### src/rtl/mc_rdata_pack.sv
// mc_rdata_pack: packs R = AXI_DATA_WIDTH/ARRAY_DATA_WIDTH narrow array read
// beats into one AXI read beat, buffers packed words in a small FIFO and
// presents them on an AXI-style R channel, flagging the final word of a burst.
//
// Ports:
//   clk, rst            sole clock; synchronous active-high reset
//   mc_en               controller enable, gates command acceptance only
//   cmd_vld/cmd_rdy     read burst command handshake, cmd_len = beats-1
//   array_rdata_vld     array beat strobe (no backpressure), array_rdata data
//   axi_s_rvalid/rready AXI read beat handshake
//   axi_s_rdata/rlast   packed data from FIFO head, last-beat flag
//   axi_s_rpar          per-byte even parity (only with MC_RDATA_PACK_PARITY_EN)
//   busy                FSM not idle
//   ovf_err, stray_err  sticky errors, cleared on next accepted command
//
// Build option: define MC_RDATA_PACK_PARITY_EN to add axi_s_rpar and its
// FIFO storage.
module mc_rdata_pack #(
    parameter int ARRAY_DATA_WIDTH = 64,
    parameter int AXI_DATA_WIDTH   = 256,
    parameter int AXI_LEN_WIDTH    = 8,
    parameter int FIFO_DEPTH       = 4
) (
    input  logic                        clk,
    input  logic                        rst,
    input  logic                        mc_en,
    input  logic                        cmd_vld,
    output logic                        cmd_rdy,
    input  logic [AXI_LEN_WIDTH-1:0]    cmd_len,
    input  logic                        array_rdata_vld,
    input  logic [ARRAY_DATA_WIDTH-1:0] array_rdata,
    output logic                        axi_s_rvalid,
    input  logic                        axi_s_rready,
    output logic [AXI_DATA_WIDTH-1:0]   axi_s_rdata,
    output logic                        axi_s_rlast,
`ifdef MC_RDATA_PACK_PARITY_EN
    output logic [AXI_DATA_WIDTH/8-1:0] axi_s_rpar,
`endif
    output logic                        busy,
    output logic                        ovf_err,
    output logic                        stray_err
);
    localparam int R      = AXI_DATA_WIDTH / ARRAY_DATA_WIDTH;
    localparam int LANE_W = (R > 1) ? $clog2(R) : 1;
    localparam int PW     = $clog2(FIFO_DEPTH);
    localparam int CW     = AXI_LEN_WIDTH + 1;
`ifdef MC_RDATA_PACK_PARITY_EN
    localparam int PAR_W  = AXI_DATA_WIDTH / 8;
    localparam int ENT_W  = AXI_DATA_WIDTH + 1 + PAR_W;
`else
    localparam int ENT_W  = AXI_DATA_WIDTH + 1;
`endif

    localparam logic [1:0] S_IDLE  = 2'd0;
    localparam logic [1:0] S_PACK  = 2'd1;
    localparam logic [1:0] S_DRAIN = 2'd2;

    typedef logic [PW:0] ptr_t;

    logic [1:0]                           state_q;
    logic [AXI_LEN_WIDTH-1:0]             len_q;
    logic [LANE_W-1:0]                    lane_q;
    logic [CW-1:0]                        word_q;
    logic [R-1:0][ARRAY_DATA_WIDTH-1:0]   asm_q, asm_next;
    logic [AXI_DATA_WIDTH-1:0]            word_flat;
    ptr_t                                 wr_q, rd_q;
    logic [ENT_W-1:0]                     mem [FIFO_DEPTH];
    logic [ENT_W-1:0]                     push_ent, head;
    logic                                 ovf_q, stray_q;

    logic accept, beat, lane_last, word_done, is_last;
    logic empty, full, pop, push, drop, head_last;

    assign cmd_rdy   = (state_q == S_IDLE) && mc_en;
    assign accept    = cmd_vld && cmd_rdy;
    assign beat      = (state_q == S_PACK) && array_rdata_vld;
    assign lane_last = lane_q == LANE_W'(R - 1);
    assign word_done = beat && lane_last;
    assign is_last   = word_q == {1'b0, len_q};

    // Pointers carry one extra wrap bit to tell full from empty.
    assign empty = wr_q == rd_q;
    assign full  = (wr_q[PW] != rd_q[PW]) && (wr_q[PW-1:0] == rd_q[PW-1:0]);
    assign pop   = !empty && axi_s_rready;
    // A pop on the same edge frees the slot, so a full FIFO still accepts.
    assign push  = word_done && (!full || pop);
    assign drop  = word_done && full && !pop;

    // Completed word includes the beat arriving this cycle.
    always_comb begin
        asm_next         = asm_q;
        asm_next[lane_q] = array_rdata;
    end
    assign word_flat = asm_next;

`ifdef MC_RDATA_PACK_PARITY_EN
    logic [PAR_W-1:0] par;
    always_comb begin
        par = '0;
        for (int i = 0; i < PAR_W; i++) par[i] = ^word_flat[8*i +: 8];
    end
    assign push_ent   = {par, is_last, word_flat};
    assign axi_s_rpar = empty ? '0 : head[ENT_W-1 -: PAR_W];
`else
    assign push_ent = {is_last, word_flat};
`endif

    assign head         = mem[rd_q[PW-1:0]];
    assign head_last    = head[AXI_DATA_WIDTH];
    // Outputs gated by empty so the unreset storage never leaks out.
    assign axi_s_rvalid = !empty;
    assign axi_s_rdata  = empty ? '0 : head[AXI_DATA_WIDTH-1:0];
    assign axi_s_rlast  = !empty && head_last;
    assign busy         = state_q != S_IDLE;
    assign ovf_err      = ovf_q;
    assign stray_err    = stray_q;

    always_ff @(posedge clk) begin
        if (push) mem[wr_q[PW-1:0]] <= push_ent;
    end

    always_ff @(posedge clk) begin
        if (rst) begin
            state_q <= S_IDLE;
            len_q   <= '0;
            lane_q  <= '0;
            word_q  <= '0;
            asm_q   <= '0;
            wr_q    <= '0;
            rd_q    <= '0;
            ovf_q   <= 1'b0;
            stray_q <= 1'b0;
        end else begin
            case (state_q)
                S_PACK: if (beat) begin
                    asm_q  <= asm_next;
                    lane_q <= lane_last ? '0 : lane_q + LANE_W'(1);
                    if (lane_last) begin
                        // Advances even when the word is dropped on overflow.
                        word_q <= word_q + CW'(1);
                        if (is_last) state_q <= S_DRAIN;
                    end
                end
                S_DRAIN: if (pop && head_last) state_q <= S_IDLE;
                default: ;
            endcase
            if (array_rdata_vld && state_q != S_PACK) stray_q <= 1'b1;
            if (drop) ovf_q <= 1'b1;
            if (push) wr_q <= wr_q + ptr_t'(1);
            if (pop)  rd_q <= rd_q + ptr_t'(1);
            // Accept only happens in IDLE; its clears take priority.
            if (accept) begin
                len_q   <= cmd_len;
                lane_q  <= '0;
                word_q  <= '0;
                ovf_q   <= 1'b0;
                stray_q <= 1'b0;
                state_q <= S_PACK;
            end
        end
    end
endmodule

### config.mk
export PLATFORM = ihp-sg13g2
export DESIGN_NAME = mc_rdata_pack
export DESIGN_NICKNAME = d
export VERILOG_FILES = /design/src/rtl/mc_rdata_pack.sv
export SDC_FILE = /design/constraint.sdc
export NUM_CORES = 2
export LEC_CHECK = 0
export BUFFER_PORTS_ARGS = -buffer_cell sg13g2_buf_2
export CAP_MARGIN = 5
export CORE_MARGIN = 20
export CORE_UTILIZATION = 50
export CTS_CLUSTER_DIAMETER = 30
export DETAILED_ROUTE_END_ITERATION = 8
export PLACE_DENSITY = 0.7
export SKIP_CTS_REPAIR_TIMING = 1
export SLEW_MARGIN = 40
export SYNTH_ARGS = -nofsm -noshare
export SYNTH_HDL_FRONTEND = slang
export SYNTH_SLANG_ARGS = --single-unit
### constraint.sdc
create_clock -name clk -period 1.7 [get_ports clk]
set_clock_uncertainty 0.05 [all_clocks]
set_input_delay 0.085 -clock clk [delete_from_list [all_inputs] [get_ports clk]]
set_output_delay 0.085 -clock clk [all_outputs]
set_load 0.01 [all_outputs]
# [Yosys cells after proc, flatten, opt, wreduce, memory -nomap -nowiden]
# Memory sizes are Yosys's and may differ from the RTL's. A register that Yosys moved wholly into a read port is not among the register bits.
# Index checks and enable logic that the tools add are counted.
[op_classes] add_sub_neg=4 reduce_logical=26 order_cmp=2 n_mux=15 eq_ne=16
[ops] operator="bitwise mux 256 bit" n=1
[ops] operator="two-way mux 256 bit" n=1
[ops] operator="demux 64 bit (select 2 bit)" n=1
[ops] operator="two-way mux 64 bit" n=1
[ops] operator="two-way mux 2 bit" n=7
[ops] operator="logical AND 1 bit" n=13
[ops] operator="!= test 3 bit (second input constant)" n=4
[ops] operator="AND reduction 5 bit" n=2
[ops] operator="adder 9 x 1 -> 9 bit (second input constant)" n=1
[ops] operator="== test 9 x 8 -> 1 bit" n=1
[ops] operator="!= test 2 bit (second input constant)" n=4
[ops] operator="adder 3 x 1 -> 3 bit (second input constant)" n=2
[ops] operator="== test 2 bit (second input constant)" n=2
[ops] operator="one-hot mux 2 bit (2 select lines)" n=1
[ops] operator="nonzero test 2 bit" n=2
[ops] operator="== test 3 bit" n=1
[ops] operator="zero test 1 bit" n=3
[ops] operator="< comparator 2 x 3 -> 1 bit (second input constant)" n=1
[ops] operator="two-way mux 1 bit" n=3
[ops] operator="AND reduction 3 bit" n=1
[ops] operator="nonzero test 3 bit" n=1
[ops] operator="adder 2 x 1 -> 2 bit (second input constant)" n=1
[ops] operator="== test 2 x 1 -> 1 bit (second input constant)" n=1
[ops] operator="== test 2 bit" n=1
[ops] operator="other kinds (7)" n=7
[totals] ramBits=1028 elab_cells=77 reg_bits=285 output_inout_bits=262 memories=1 inputBits=78
[memory_table] name="mem" words=4 width=257 rd=1 rd_clocked_by_memory_dff=1 write_ports=1 line="67" text="logic [ENT_W-1:0] mem [FIFO_DEPTH];"

# [Longest topological paths before layout]
[depth] depth_word=7 depth_mapped=10 ltp_nobuf=5

# [Worst setup path after synthesis]
# Ideal clock, no wire load.
[synth_path] path_kind="register to register" startpoint="register state_q[1]" endpoint="memory mem[0][109] (netlist bit)" arrival_ns=1.213 required_time_ns=1.528 setup_slack_ns=0.315 path_stages_with_launch=11 cell_sequence="dfrbpq_1 -> buf_4 -> nand3b_1 -> buf_4 -> or2_1 -> buf_4 -> nor4_2 -> buf_8 -> buf_16 -> buf_16 -> mux2_1"
[synth_via] elab_chain_cells=6
[synth_rtl] element="start: declaration" line="60" text="logic [1:0] state_q;"
[synth_rtl] element="start signal: assignment" line="124" text="state_q <= S_IDLE;"
[synth_rtl] element="start signal: assignment" line="141" text="if (is_last) state_q <= S_DRAIN;"
[synth_rtl] element="start signal: assignment" line="144" text="S_DRAIN: if (pop && head_last) state_q <= S_IDLE;"
[synth_rtl] element="== test 2 x 1 -> 1 bit" line="76" text="assign beat = (state_q == S_PACK) && array_rdata_vld;"
[synth_rtl] element="logical AND 1 bit" line="76"
[synth_rtl] element="logical AND 1 bit" line="78" text="assign word_done = beat && lane_last;"
[synth_rtl] element="logical AND 1 bit" line="86" text="assign push = word_done && (!full || pop);"
[synth_rtl] element="two-way mux 1 bit" line="119" text="if (push) mem[wr_q[PW-1:0]] <= push_ent;"
[synth_rtl] element="two-way mux 1 bit (not written as such)" line="119"
[synth_rtl] element="end: declaration" line="67"
# No other way between the ends.

==> metrics <==
status=finished, violations left; failing checks=fanout limit; slowest cell delay on critical path=roughly 220 ps; Metal2 Routed Length=121,000 um; IO Pins=340; H-Tree Depth=6; fmax=about 0.6 GHz; most used cell, CP=buf_8; routed via count=39,500; CP arrival=1540 ps; CP Max Fanout=8; Initial Utilization=0.505; Setup CP Type=reg2out; max-fanout violation count=1; HP Class=in2reg; CP top delay family=buffers and inverters; root buffer cell=buf_16; Layout Area Growth over Synthesis=32.5%; max-cap violations=0; slowest cell on the critical path=dfrbpq_2; final instance area=155,000 um2; Peak VDD IR=15,500 uV; Iteration-0 DRC Markers=around 1,500; Total GRT Usage=0.103; Worst-Margin Slew=roughly 380 ps; share of layout cells above drive strength 1=0.194; Tmin final=between 1500 and 2000 ps; Clk pin slew, worst setup/hold paths=20 ps; DRT antenna net count=0; Slew HR=0.850; Hold Path End=len_q[2]$_SDFFE_PP0P_; Layout Utilization=0.669; main area contributors after synthesis=dfrbpq_1 (55%), mux2_1 (20%), mux4_1 (8.4%); Nets=about 6,900; row cnt=about 130; R2R Path Start=state_q[0]$_SDFFE_PP0P_; chip width=524 um; first-pass GRT wire length=333,000 um; DP Cell Count=6,282; Clk Latency, worst-skew pair=between 400 and 500 ps; yosys warns=1; Top FF cell, synth=dfrbpq_1; Hold Path Cell Cnt=4; Metal4 WL=1530 um; fin worst setup slack=between 20 and 30 ps; CTS tree=done; total grt overflow=0; fin cells=7,170; TritonCTS Sinks=1,315; Metal3 wire length=104,000 um; RSZ-0062 raised after global routing=true; Final setup viols=0; vias in the first global route=between 40,000 and 50,000; DRC=0; Hold Vio Cnt, Final=0; hpwl dp=165,000 um; Post-Place Setup Slack=-190 ps; critical path startpoint category=flop; Leakage=6350 nW; Die Area=275,000 um2; Total Wirelength=227,000 um; setup TNS=0 ps; Pwr Density=669 nW/um2; CP Capture Type=primary output; Seq cells post-synth=about 1,300; part of the cycle the worst path needs=0.984; # diodes=0; wire per inst=31.6 um; initial antenna violation count=4; GP Congestion=0.503; drt pass-1 iters=5; sequential cell area fraction in the yosys report=0.550; Core Area=around 230,000 um2; most area-hungry cell type in the Yosys netlist=dfrbpq_1; hold wc startpoint=cmd_len[2]; I/O Buffers=339; worst r2r dst=mem[1][13]$_DFFE_PP_; Mapped Cells=4,703; post-synthesis cell type count=33; Avg Inst Size Synth=between 20 and 25 um2; Final Max Slew Viols=0; Worst R2R Setup Slack=40 ps; clk buf depth=4; WP depth=7; Worst Path Required=1560 ps; R2R cell count=10; buffers plus inverters on the worst setup path=5; placed inst area=127,000 um2; largest net degree at the start of global routing=17; tap cell count=0; CP cell instances=buf_8, buf_8, buf_1, buf_4, mux4_1, and2_1, buf_2; TritonCTS Buffers=around 470; via/cell ratio=5.51; overall die height=524 um; Post-Syn Area=117,000 um2; Synth top area share=0.550
-- cell type report --
type / count / area (um2)
Fill cell: 9637 / 76900
Multi-Input combinational cell: 2697 / 42800
Sequential cell: 1315 / 64400
Tie cell: 1315 / 9540
Inverter: 11 / 65.3
Clock buffer: 542 / 23400
Timing Repair Buffer: 1059 / 13500
Clock inverter: 231 / 1520
-- registers in the layout, summed over array words and instances (netlist names), named ones only --
name and count:
mem 1028, rd_q 3, stray_err 1, state_q 2, wr_q 3, word_q 9
len_q 8, ovf_err 1, lane_q 2, asm_q 256
-- per-layer routing --
| layer | track usage | up-vias | share of wire |
|---|---|---|---|
| Metal5 | 0 | - | 0.000062 |
| Metal4 | 0.000256 | 2 | 0.0067 |
| Metal1 | - | 21000 | - |
| Metal3 | 0.178 | 252 | 0.46 |
| Metal2 | 0.240 | 18200 | 0.53 |
-- report_power, final --
group	internal [W]	total, W	switching (W)
Combinational	0.000546	0.00174	0.00119
Sequential	0.0423	0.0424	0.0000822
Clock	0.0445	0.0598	0.0153
-- stage by stage --
step	hold WS, ps	power (W)
detailed placement	223	0.0442
global placement	221	0.0442
floorplan	141	0.0439
global route	92.7	0.106
finish	190	0.104
CTS	-355	0.104
-- placed cells by master (no fill, tap or decap), types with 6 or more instances in the layout --
| cell type | instances |
|---|---|
| tiehi | 1315 |
| dfrbpq_1 | 1308 |
| mux2_1 | 1286 |
| buf_16 | 529 |
| buf_2 | 446 |
| nor2_1 | 403 |
| buf_1 | 275 |
| mux4_1 | 257 |
| and2_1 | 257 |
| nor3_1 | 196 |
| buf_8 | 184 |
| nand2_1 | 147 |
| inv_1 | 118 |
| inv_2 | 113 |
| buf_4 | 90 |
| a21oi_1 | 80 |
| dlygate4sd3_1 | 77 |
| xnor2_1 | 20 |
| inv_4 | 11 |
| dfrbpq_2 | 7 |
| nand3_1 | 6 |
-- logic make-up (layout without fill, tap and decap cells) --
family / after synthesis / in the layout / share of synthesized area
xor+xnor: 22 / 22 / 0.00272
other cells: 1 / 1315 / 0.0000619
compound gates: 87 / 87 / 0.00681
simple gates: 1045 / 1045 / 0.0733
buf+inv: 690 / 1843 / 0.0850
flops: 1315 / 1315 / 0.550
mux: 1543 / 1543 / 0.283
-- worst max path at each step --
stage,to,slack (ps),start
4_1_cts,axi_s_rdata[205],-360,flop
2_1_floorplan,mem[0][109]$_DFFE_PP_,320,state_q[1]$_SDFFE_PP0P_
6_report,axi_s_rdata[58],30,flop
5_1_grt,axi_s_rdata[42],-190,rd_q[1]$_SDFFE_PP0P_
3_3_place_gp,mem[1][38]$_DFFE_PP_,-120,array_rdata_vld
3_5_place_dp,mem[0][71]$_DFFE_PP_,-190,array_rdata_vld
-- worst reg2reg max path: stages (launching register included) --
cell,delay [ps]
dfrbpq_2,190
nand3b_1,160
or2_2,210
buf_1,100
nor4_2,170
buf_8,120
buf_8,100
buf_16,80
buf_8,90
buf_2,100
mux2_1,170
-- synthesized netlist by cell type (3+ instances only) --
master       n
a21oi_1     80
and2_1     258
buf_1      330
buf_16     112
buf_2      198
buf_4       32
buf_8        7
dfrbpq_1  1315
inv_1       11
mux2_1    1286
mux4_1     257
nand2_1    147
nand2b_1     3
nand3_1      6
nand4_1      4
nor2_1     405
nor2b_1      4
nor3_1     196
nor4_1       4
nor4_2       3
o21ai_1      5
or3_1        4
or4_1        3
xnor2_1     20
Power figures use the tool's default switching activity.
